<file path="config.mk">
export PLATFORM = asap7
export DESIGN_NAME = lab3_g29_gate_test_sequencer
export DESIGN_NICKNAME = d
export VERILOG_FILES = /design/src/rtl/lab3_g29_pkg.sv /design/src/rtl/lab3_g29_gate_test_sequencer_settle_timer.sv /design/src/rtl/lab3_g29_gate_test_sequencer.sv
export SDC_FILE = /design/constraint.sdc
export NUM_CORES = 1
export LEC_CHECK = 0
export ABC_CLOCK_PERIOD_IN_PS = 552
export BUFFER_PORTS_ARGS = -buffer_cell BUFx4_ASAP7_75t_R
export CAP_MARGIN = 15
export CORE_UTILIZATION = 55
export CORNER = WC
export DETAILED_ROUTE_END_ITERATION = 10
export PLACE_DENSITY = 0.79
export SYNTH_ARGS = -nofsm -noshare
export SYNTH_HDL_FRONTEND = slang
export SYNTH_SLANG_ARGS = --single-unit
export TNS_END_PERCENT = 100
</file>
<file path="constraint.sdc">
# times in ps, capacitances in fF
create_clock -name clk -period 552 [get_ports clk]
set_clock_uncertainty 20 [all_clocks]
set_input_delay 165.6 -clock clk [delete_from_list [all_inputs] [get_ports clk]]
set_output_delay 165.6 -clock clk [all_outputs]
set_load 10 [all_outputs]
</file>
<file path="src/rtl/lab3_g29_pkg.sv">
// Shared types and constants for the gate test sequencer.
package lab3_g29_pkg;

   typedef enum logic [1:0] {
      IDLE   = 2'd0,
      DRIVE  = 2'd1,
      SAMPLE = 2'd2,
      DONE   = 2'd3
   } state_t;

   localparam int unsigned NUM_VECTORS = 4;

   // Truth tables: bit i is the required output for vector i = {a, b}.
   localparam logic [3:0] TT_NOR = 4'b0001;
   localparam logic [3:0] TT_AND = 4'b1000;
   localparam logic [3:0] TT_OR  = 4'b1110;
   localparam logic [3:0] TT_XOR = 4'b0110;

   // Index of the final vector in a run.
   localparam logic [1:0] LAST_IDX = 2'(NUM_VECTORS - 1);

endpackage

</file>
<file path="src/rtl/lab3_g29_gate_test_sequencer_settle_timer.sv">
// Load/count-down timer that measures how long a vector is held before sampling.
module lab3_g29_settle_timer #(
   parameter int unsigned SETTLE = 2
) (
   input  logic clk,
   input  logic reset,
   input  logic load,
   input  logic en,
   output logic zero
);

   localparam int unsigned W = (SETTLE + 1 > 1) ? $clog2(SETTLE + 1) : 1;
   localparam logic [W-1:0] LOAD_VAL = W'(SETTLE - 1);
   localparam logic [W-1:0] ONE      = W'(1);

   logic [W-1:0] cnt;

   // Loading SETTLE-1 makes zero rise on the SETTLE-th enabled cycle.
   always_ff @(posedge clk) begin
      if (reset) begin
         cnt <= '0;
      end else if (load) begin
         cnt <= LOAD_VAL;
      end else if (en && (cnt != '0)) begin
         cnt <= cnt - ONE;
      end
   end

   // Zero flag drives the DRIVE -> SAMPLE decision.
   always_comb begin
      zero = (cnt == '0);
   end

endmodule

</file>
<file path="src/rtl/lab3_g29_gate_test_sequencer.sv">
// Steps a 2-input gate through all four input vectors and checks each
// sampled output against a latched truth table.
module lab3_g29_gate_test_sequencer
   import lab3_g29_pkg::*;
#(
   parameter int unsigned SETTLE = 2
) (
   input  logic       clk,
   input  logic       reset,
   input  logic       start,
   input  logic [3:0] expected,
   input  logic       y_i,
   output logic       a_o,
   output logic       b_o,
   output logic       busy,
   output logic       done,
   output logic       pass,
   output logic [3:0] err_mask,
   output logic [2:0] err_count
);

   state_t     state;
   state_t     state_next;
   logic [1:0] idx;
   logic [1:0] idx_inc;
   logic [3:0] expected_q;
   logic       pass_q;
   logic       timer_load;
   logic       timer_en;
   logic       timer_zero;
   logic       accept;
   logic       mismatch;

   // Strobes shared by the timer and the datapath.
   always_comb begin
      accept     = (state == IDLE) && start;
      mismatch   = (y_i != expected_q[idx]);
      idx_inc    = idx + 2'd1;
      timer_load = accept || ((state == SAMPLE) && (idx != LAST_IDX));
      timer_en   = (state == DRIVE);
   end

   lab3_g29_settle_timer #(
      .SETTLE (SETTLE)
   ) u_settle_timer (
      .clk   (clk),
      .reset (reset),
      .load  (timer_load),
      .en    (timer_en),
      .zero  (timer_zero)
   );

   // State register.
   always_ff @(posedge clk) begin
      if (reset) begin
         state <= IDLE;
      end else begin
         state <= state_next;
      end
   end

   // Next-state logic.
   always_comb begin
      state_next = state;
      unique case (state)
         IDLE:    if (start) state_next = DRIVE;
         DRIVE:   if (timer_zero) state_next = SAMPLE;
         SAMPLE:  state_next = (idx == LAST_IDX) ? DONE : DRIVE;
         DONE:    state_next = IDLE;
         default: state_next = IDLE;
      endcase
   end

   // Vector index, gate inputs, latched table and result registers.
   always_ff @(posedge clk) begin
      if (reset) begin
         idx        <= 2'd0;
         a_o        <= 1'b0;
         b_o        <= 1'b0;
         expected_q <= 4'd0;
         err_mask   <= 4'd0;
         err_count  <= 3'd0;
         pass_q     <= 1'b0;
      end else begin
         unique case (state)
            IDLE: begin
               a_o <= 1'b0;
               b_o <= 1'b0;
               if (start) begin
                  expected_q <= expected;
                  err_mask   <= 4'd0;
                  err_count  <= 3'd0;
                  pass_q     <= 1'b0;
                  idx        <= 2'd0;
               end
            end
            SAMPLE: begin
               if (mismatch) begin
                  err_mask[idx] <= 1'b1;
                  err_count     <= err_count + 3'd1;
               end
               // Inputs only move here, so the gate never sees a mid-settle change.
               if (idx != LAST_IDX) begin
                  idx <= idx_inc;
                  a_o <= idx_inc[1];
                  b_o <= idx_inc[0];
               end
            end
            DONE: begin
               pass_q <= (err_mask == 4'd0);
               a_o    <= 1'b0;
               b_o    <= 1'b0;
            end
            default: ;
         endcase
      end
   end

   // Status outputs; pass is live in DONE so it is valid with the done pulse.
   always_comb begin
      busy = (state == DRIVE) || (state == SAMPLE);
      done = (state == DONE);
      pass = (state == DONE) ? (err_mask == 4'd0) : pass_q;
   end

endmodule

</file>
==> results of run 1 <==
==> final timing paths <==
kind / from / to / depth (start not counted)
max reg2reg: idx[0]$_SDFFE_PP0P_ / err_count[1]$_SDFFE_PP0P_ / 6
min: err_mask[3]$_SDFFE_PP0P_ / err_mask[3]$_SDFFE_PP0P_ / 1
max: state[0]$_SDFFE_PP0P_ / busy / 4
min reg2reg: err_mask[3]$_SDFFE_PP0P_ / err_mask[3]$_SDFFE_PP0P_ / 1
==> metal layers <==
layer | track usage, % | up-vias | share of wire (%)
M7 | 0 | - | 0
M6 | 0 | 0 | 0
M5 | 2.41 | 0 | 4.0
M4 | 2.27 | 14 | 9.2
M3 | 12.5 | 67 | 48
M2 | 14.5 | 620 | 38
M1 | - | 448 | -
==> cell families (layout without fill, tap and decap cells) <==
family	count (synthesis)	count (layout)	synth area share (%)
xor gates and xnor gates	1	1	1.06
buffers and inverters	31	47	12.3
and+or+nand+nor	39	39	23.4
AOI/OAI and AO/OA	33	33	24.6
DFF	20	20	38.6
==> power breakdown <==
| part | internal, uW | switching, uW | total (uW) |
|---|---|---|---|
| registers | 35.6 | 1.16 | 36.8 |
| logic | 6.83 | 8.37 | 15.4 |
| clock network | 6.94 | 10.2 | 17.1 |
==> sequential cells by signal, summed over array words and instances, names as in the netlist <==
name                count
state                   2
b_o                     1
idx                     2
expected_q              4
a_o                     1
u_settle_timer.cnt      2
err_mask                4
err_count               3
pass_q                  1
==> cell type report <==
class	count	area, um^2	area share, %
tap	38	1.11	6.18
clock buffer	4	0.335	1.87
inverter	18	0.831	4.64
sequential	20	5.83	32.5
multi-input combinational	73	7.42	41.4
timing repair buffer	25	2.39	13.3
==> placed cells by master (no fill, tap or decap), types with 2 or more instances in the layout <==
| cell type | count |
|---|---|
| INVx1 | 17 |
| OR3x1 | 7 |
| NAND2x1 | 9 |
| DFFHQNx1 | 20 |
| AO32x1 | 4 |
| BUFx4 | 19 |
| AO21x1 | 7 |
| BUFx2 | 8 |
| OAI21x1 | 2 |
| OA211x2 | 8 |
| AND2x2 | 6 |
| AOI21x1 | 3 |
| OR2x2 | 2 |
| AND4x1 | 3 |
| OAI22x1 | 2 |
| NOR2x1 | 5 |
| OA21x2 | 5 |
| AND3x1 | 5 |
==> metrics by stage <==
| stage | std cells | hold slack (ps) | utilization (%) | worst slack, ps |
|---|---|---|---|---|
| 4_1_cts | 178 | 73.5 | 67.4 | 19.6 |
| 6_report | 178 | 72.4 | 67.4 | 17.6 |
| 2_1_floorplan | 124 | 68.7 | - | 40.1 |
| 3_5_place_dp | 170 | 74.1 | 65.0 | 73.6 |
| 5_1_grt | 178 | 78.0 | 67.4 | 2.14 |
| 3_3_place_gp | 170 | 72.4 | 65.0 | 83.3 |
==> worst reg2reg max path: stages (launching register included) <==
cell and delay, ps:
DFFHQNx1 133, INVx4 32, OA211x2 68, OR3x1 53
AO32x1 66, AO21x1 43, AOI21x1 18
==> what timing repair did <==
| action | 4_1_cts | 5_1_grt |
|---|---|---|
| setup endpoints to repair | 2 | 0 |
| gates resized for setup | 0 | 0 |
| setup buffers | 4 | 0 |
==> results.json, run 1 <==
{
  "setup_tns_ps": 0,
  "wl_m3_um": 120,
  "drv_slew": 0,
  "syn_area_per_cell_um2": 0.122,
  "areaGrowthSynthToFinish_pct": 18.5,
  "synth_most_common_cell": "DFFHQNx1",
  "grt_pass1_wl_um": 439,
  "synthCells": 124,
  "critPathBufInv": 2,
  "synth_ff_type": "DFFHQNx1",
  "final.period_utilization_pct": 96.8,
  "worstPathArrival_ps": 349,
  "coreArea_um2": 26.6,
  "h-tree-depth": 1,
  "first_pass_iters": 3,
  "worstPathCellList": "INVx1 > NAND2x1 > NAND2x1 > BUFx4",
  "hold_path.class": "register to register",
  "wl_m2_um": 96,
  "clock-root-buffer": "BUFx2",
  "synth_largest_area_cell": "DFFHQNx1",
  "initial_core_util_pct": 56.9,
  "seq_area_frac_synth_pct": 38.6,
  "rsz0062_at_grt": "no",
  "tightest_slew_ps": 125,
  "vdd_drop_max_v": 0.00174,
  "finalSetupViolCount": 0,
  "clock-sinks": 20,
  "dieArea_um2": 52.5,
  "critPathCaptureType": "primary output",
  "netlist_area_um2": 15.1,
  "finalPower_uw": 69.3,
  "globalplace.congestion": 0.488,
  "max-slew-margin-rel_pct": 61.0,
  "crit_slowest_cell": "DFFHQNx1",
  "wl_m4_um": 23,
  "post-dp-hpwl_um": 184,
  "fin_crit_ps": 534,
  "cts.hold.buffers_added": 0,
  "power_density_mw_per_mm2": 3870,
  "synth_seq_cells": 20,
  "ant_nets": 0,
  "max_stage_delay_ps": 104,
  "synth_cell_types": 25,
  "maxCapViolations": 0,
  "synthTopCellsByCount": "20 x DFFHQNx1, 17 x INVx1, 9 x BUFx2, 9 x NAND2x1, 8 x OA211x2",
  "vias_per_cell": 6.46,
  "io_buffers": 19,
  "drc": 0,
  "cts_tree": "built",
  "grt_max_degree": 13,
  "totalWireLength_um": 250,
  "ys_async_sr_fraction_pct": 0,
  "clk_latency_ps": 69,
  "routedWlPerCell_um": 1.40,
  "chipHeight_um": 7.24,
  "worstSetupPathType": "register to primary output",
  "fillCellCount": 139,
  "grt_overflow_total": 0,
  "chipWidth_um": 7.24,
  "synthTopCellsByArea": "DFFHQNx1 39%, OA211x2 6.2%, NAND2x1 5.2%, INVx1 4.9%, BUFx2 4.3%",
  "path_delay_family": "flip-flops",
  "crit_path_max_fanout": 5,
  "vias": 1149,
  "drt_iter0_markers": 35,
  "yosys_warnings": 1,
  "crit_required_ps": 366,
  "grt_pass1_vias": 1062,
  "syn-num-nets": 132,
  "final_area_um2": 17.9,
  "grt_usage_pct": 6.45,
  "p_leak_uw": 0.248,
  "ctsLongestPathBuffers": 2,
  "finalNetCount": 149,
  "status": "finished, final reports clean",
  "synth_top_area_share_pct": 38.6,
  "finalHoldViolCount": 0,
  "cpMostUsedCell": "NAND2x1",
  "postPlaceCellArea_um2": 17.3,
  "row_count": 19,
  "drive_above_1_share_pct": 37.9,
  "cp-start-kind": "register",
  "rrSetupSlack_ps": 103,
  "ios": 20,
  "cts.clk_slew.worst_paths_ps": 53,
  "cts_buffers": 3,
  "max_clock_freq_mhz": 1870,
  "antennaDiodeCount": 0
}
Power figures use the tool's default switching activity.
==> inputs of run 2 (changes only) <==
Settings changed: GPL_TIMING_DRIVEN from default to 0.
==> run 2 against run 1 <==
Compared with the run above: sequential cell count did not move; hold slack better by 1.3 ps; global-route usage hardly changed; worst setup slack gained 5.1 ps; clock power is 18% lower; first-iteration DRC count decreased by 17%; wire length up 2.4%; total power decreased by 2.4%; via count rose by 1.0%; critical path type unchanged.
==> results.json, run 2 (synthesis results as in run 1) <==
{
  "whs_endpoint": "err_mask[3]$_SDFFE_PP0P_",
  "r2r_start": "idx[0]$_SDFFE_PP0P_",
  "regArea_um2": 5.83,
  "grt_pass1_vias": 1110,
  "drc": 0,
  "final.period_utilization_pct": 95.9,
  "final_area_um2": 18.5,
  "ios": 20,
  "final_cell_mix": "20 x DFFHQNx1, 18 x BUFx4, 15 x INVx1, 10 x BUFx2, 8 x OA211x2",
  "vdd_drop_max_v": 0.00209,
  "areaGrowthSynthToFinish_pct": 22.5,
  "setup_tns_ps": 0,
  "fillCellCount": 161,
  "crit_required_ps": 366,
  "drive_above_1_share_pct": 43.4,
  "io_buffers": 18,
  "max-slew-margin-rel_pct": 64.4,
  "cts_tree": "built",
  "fin_crit_ps": 529,
  "rsz0062_at_grt": "no",
  "h-tree-depth": 1,
  "cts.clk_slew.worst_paths_ps": 51,
  "totalWireLength_um": 256,
  "ant_nets": 0,
  "vias": 1161,
  "tightest_slew_ps": 114,
  "cts.hold.buffers_added": 0,
  "post-dp-hpwl_um": 193,
  "clock-sinks": 20,
  "hp-start": "err_mask[3]$_SDFFE_PP0P_",
  "p_leak_uw": 0.264,
  "top_regs": "err_mask (4), expected_q (4), err_count (3)",
  "globalplace.congestion": 0.527,
  "ctsLongestPathBuffers": 2,
  "drt_iter0_markers": 29,
  "chipHeight_um": 7.24,
  "cts_buffers": 3,
  "first_pass_iters": 2,
  "critPathCaptureType": "primary output",
  "worstHoldPathCells": 1,
  "dieArea_um2": 52.5,
  "finalHoldViolCount": 0,
  "status": "finished, final reports clean",
  "rrSetupSlack_ps": 98,
  "postPlaceCellArea_um2": 18.1,
  "grt_usage_pct": 6.49,
  "chipWidth_um": 7.24,
  "routedWlPerCell_um": 1.40,
  "finalNetCount": 155,
  "clock-root-buffer": "BUFx2",
  "r2r-end": "err_count[2]$_SDFFE_PP0P_",
  "hold_path.class": "register to register",
  "grt_pass1_wl_um": 433,
  "reg2regPathDepth": 6,
  "antennaDiodeCount": 0,
  "crit_path_max_fanout": 8,
  "finalSetupViolCount": 0,
  "initial_core_util_pct": 56.9,
  "grt_overflow_total": 0,
  "max_clock_freq_mhz": 1890,
  "multi_input_area_um2": 7.60,
  "grt_max_degree": 11,
  "drv_slew": 0,
  "worstPathArrival_ps": 344,
  "coreArea_um2": 26.6,
  "maxCapViolations": 0,
  "clk_latency_ps": 68,
  "vias_per_cell": 6.34,
  "cp-start-kind": "register",
  "power_density_mw_per_mm2": 3650,
  "worstSetupPathType": "register to primary output",
  "row_count": 19,
  "layout_commonest_cell": "DFFHQNx1"
}
-- run 2: changes by cell type in the layout (fill, tap and decap cells not counted) --
cell,delta
BUFx3,+4
BUFx2,+2
INVx1,-2
INVx2,+2
NAND2x1,-2
NAND2x2,+2
BUFx4,-1
NOR2x1,-1
NOR2x2,+1
-- run 2: cell type report --
class,count,share of cell area [%]
Multi-Input combinational cell,73,41.0
Sequential cell,20,31.5
Timing Repair Buffer,18,9.92
Tap cell,38,5.98
Buffer,13,5.75
Inverter,18,4.65
Clock buffer,3,1.18
-- run 2: how the worst max path moves through the flow --
stage	start	endpoint	slack [ps]	depth (start not counted)
floorplan	state[0]$_SDFFE_PP0P_	pass	40	4
global placement	state[1]$_SDFFE_PP0P_	busy	78	5
detailed placement	state[1]$_SDFFE_PP0P_	busy	80	5
CTS	state[0]$_SDFFE_PP0P_	pass	0.5	5
global route	state[1]$_SDFFE_PP0P_	pass	14	5
finish	state[0]$_SDFFE_PP0P_	pass	23	5
-- run 2: per-layer routing --
metal / GRT usage [%] / wire length, um
M7: 0 / 0
M6: 0 / 0
M5: 2.91 / 12
M4: 2.11 / 24
M3: 13.9 / 128
M2: 12.7 / 92
-- run 2: where the power goes --
group	switching, uW	internal, uW
clock network	9.71	4.41
logic	9.14	7.60
registers	0.897	35.6
-- run 2: through the flow --
| stage | utilization, % | total power [uW] | setup slack, ps | hold WS [ps] | cells |
|---|---|---|---|---|---|
| finish | 69.6 | 67.6 | 22.7 | 73.7 | 183 |
| global route | 69.6 | 69.3 | 13.7 | 78.4 | 183 |
| CTS | 69.2 | 67.6 | 0.489 | 74.3 | 183 |
| detailed placement | 67.9 | 54.4 | 80.1 | 74.0 | 180 |
| global placement | 67.9 | 54.3 | 78.4 | 74.2 | 180 |
| floorplan | - | 51.1 | 40.1 | 68.7 | 124 |
-- run 2: worst max-delay path, stage by stage (launching register included) --
cell and delay (ps):
DFFHQNx1 84, BUFx3 45, NOR2x2 31, NAND2x1 35, OAI21x1 21, BUFx4 57
-- run 2: timing repair --
item                       4_1_cts  5_1_grt
hold endpoints to repair         0        0
setup endpoints to repair        1        2
setup buffers                    0        0
gates resized for setup          2        5
==> inputs of run 3 (changes only) <==
Settings changed: CORE_UTILIZATION 55 to 57, CTS_BUF_LIST from default to BUFx2_ASAP7_75t_R BUFx4_ASAP7_75t_R BUFx8_ASAP7_75t_R, PLACE_DENSITY 0.79 to 0.89.
==> run 3 against run 2 <==
Compared with the run above: critical endpoint unchanged; final cell count decreased by 0.55%; critical path type unchanged; maximum frequency decreased by 0.41%; total power increased by 8.0%; critical path depth unchanged.
==> results.json, run 3 (synthesis results as in run 1) <==
{
  "status": "finished, final reports clean",
  "wl_m3_um": 132,
  "ctsLongestPathBuffers": 2,
  "p_int_uw": 52.3,
  "routedWlPerCell_um": 1.46,
  "drive_above_1_share_pct": 43.8,
  "reg2regPathDepth": 6,
  "postPlaceCellArea_um2": 18.0,
  "clock-root-buffer": "BUFx2",
  "drc": 0,
  "final.period_utilization_pct": 96.3,
  "coreArea_um2": 24.7,
  "initial_core_util_pct": 61.3,
  "hold_path.class": "register to register",
  "chipWidth_um": 7.15,
  "p_sw_uw": 20.4,
  "clk_latency_ps": 70,
  "max-slew-margin-rel_pct": 63.0,
  "cts_tree": "built",
  "sw_frac_of_total_pct": 28.0,
  "grt_pass1_vias": 1090,
  "vdd_drop_max_v": 0.00201,
  "hp-start": "err_mask[3]$_SDFFE_PP0P_",
  "top_regs": "err_mask (4), expected_q (4), err_count (3)",
  "setup_tns_ps": 0,
  "p_leak_uw": 0.267,
  "areaGrowthSynthToFinish_pct": 23.2,
  "crit_path_max_fanout": 8,
  "r2r_start": "idx[0]$_SDFFE_PP0P_",
  "wl_m4_um": 25,
  "cts.hold.buffers_added": 0,
  "ant_nets": 0,
  "seqPwrFrac_pct": 50.1,
  "globalplace.congestion": 0.538,
  "cts_buffers": 3,
  "critPathBufInv": 2,
  "fillCellCount": 134,
  "grt_pass1_wl_um": 443,
  "worstPathCellList": "BUFx3 > NOR2x2 > NAND2x1 > OAI21x1 > BUFx4",
  "antennaDiodeCount": 0,
  "worstPathArrival_ps": 346,
  "totalWireLength_um": 266,
  "cts_setup_buffers": 0,
  "maxCapViolations": 0,
  "path_delay_family": "buffers and inverters",
  "crit_slowest_cell": "DFFHQNx1",
  "vias": 1151,
  "ios": 20,
  "finalHoldViolCount": 0,
  "first_pass_iters": 2,
  "r2r-end": "err_count[2]$_SDFFE_PP0P_",
  "clkPwrFrac_pct": 26.7,
  "row_count": 18,
  "whs_endpoint": "err_mask[3]$_SDFFE_PP0P_",
  "grt_usage_pct": 6.78,
  "rsz0062_at_grt": "no",
  "final_util_pct": 75.5,
  "worstSetupPathType": "register to primary output",
  "combPwrFrac_pct": 23.2,
  "tightest_slew_ps": 118,
  "cp-start-kind": "register",
  "layout_commonest_cell": "DFFHQNx1",
  "cts.clk_slew.worst_paths_ps": 54,
  "multi_input_area_um2": 7.60,
  "power_density_mw_per_mm2": 3920,
  "finalSetupViolCount": 0,
  "post-dp-hpwl_um": 201,
  "cts_resized": 2,
  "wl_m2_um": 99,
  "finalNetCount": 155,
  "grt_overflow_total": 0,
  "dieArea_um2": 51.1,
  "vias_per_cell": 6.32,
  "crit_required_ps": 366,
  "worstHoldPathCells": 1,
  "clock-sinks": 20,
  "rrSetupSlack_ps": 96,
  "regArea_um2": 5.83,
  "final_cell_mix": "20 x DFFHQNx1, 18 x BUFx4, 15 x INVx1, 10 x BUFx2, 8 x OA211x2",
  "h-tree-depth": 1,
  "max_stage_delay_ps": 85,
  "grt_max_degree": 12,
  "chipHeight_um": 7.15,
  "fin_crit_ps": 531,
  "final_area_um2": 18.6,
  "io_buffers": 18,
  "drv_slew": 0,
  "max_clock_freq_mhz": 1880,
  "drt_iter0_markers": 35,
  "critPathCaptureType": "primary output"
}
-- run 3: worst max path at each step --
stage / startpoint / to / slack (ps) / cells past startpoint
3_3_place_gp: state[1]$_SDFFE_PP0P_ / busy / 81 / 5
5_1_grt: state[1]$_SDFFE_PP0P_ / pass / 8 / 5
3_5_place_dp: state[1]$_SDFFE_PP0P_ / busy / 81 / 5
2_1_floorplan: state[0]$_SDFFE_PP0P_ / pass / 40 / 4
4_1_cts: state[0]$_SDFFE_PP0P_ / pass / -0.8 / 5
6_report: state[0]$_SDFFE_PP0P_ / pass / 21 / 5
-- run 3: layout make-up --
type,instances,area share [%]
multi-input combinational,73,40.8
sequential,20,31.3
timing repair buffer,18,9.86
buffer,13,5.71
tap,36,5.63
inverter,18,4.62
clock buffer,4,2.11
-- run 3: stage by stage --
| step | setup slack (ps) | hold WS [ps] | std cells | total power [uW] |
|---|---|---|---|---|
| floorplan | 40.1 | 68.7 | 124 | 51.1 |
| global placement | 80.8 | 74.1 | 178 | 54.2 |
| detailed placement | 80.5 | 74.1 | 178 | 54.4 |
| CTS | -0.779 | 74.5 | 182 | 72.9 |
| global route | 8.46 | 81.2 | 182 | 74.9 |
| finish | 20.5 | 74.6 | 182 | 73.0 |
-- run 3: power by group through the flow --
stage,logic [uW],clock network (uW),registers (uW)
6_report,17.0,19.5,36.6
3_3_place_gp,16.3,0,38.0
2_1_floorplan,13.2,0,37.9
5_1_grt,17.6,20.6,36.7
4_1_cts,16.7,19.7,36.5
3_5_place_dp,16.4,0,38.0
-- run 3: per-layer routing --
metal	share of wire, %	up-vias	track usage [%]
M1	-	460	-
M2	37	612	14.0
M3	50	63	13.8
M4	9.4	16	2.48
M5	3.4	0	2.79
M6	0	0	0
M7	0	-	0
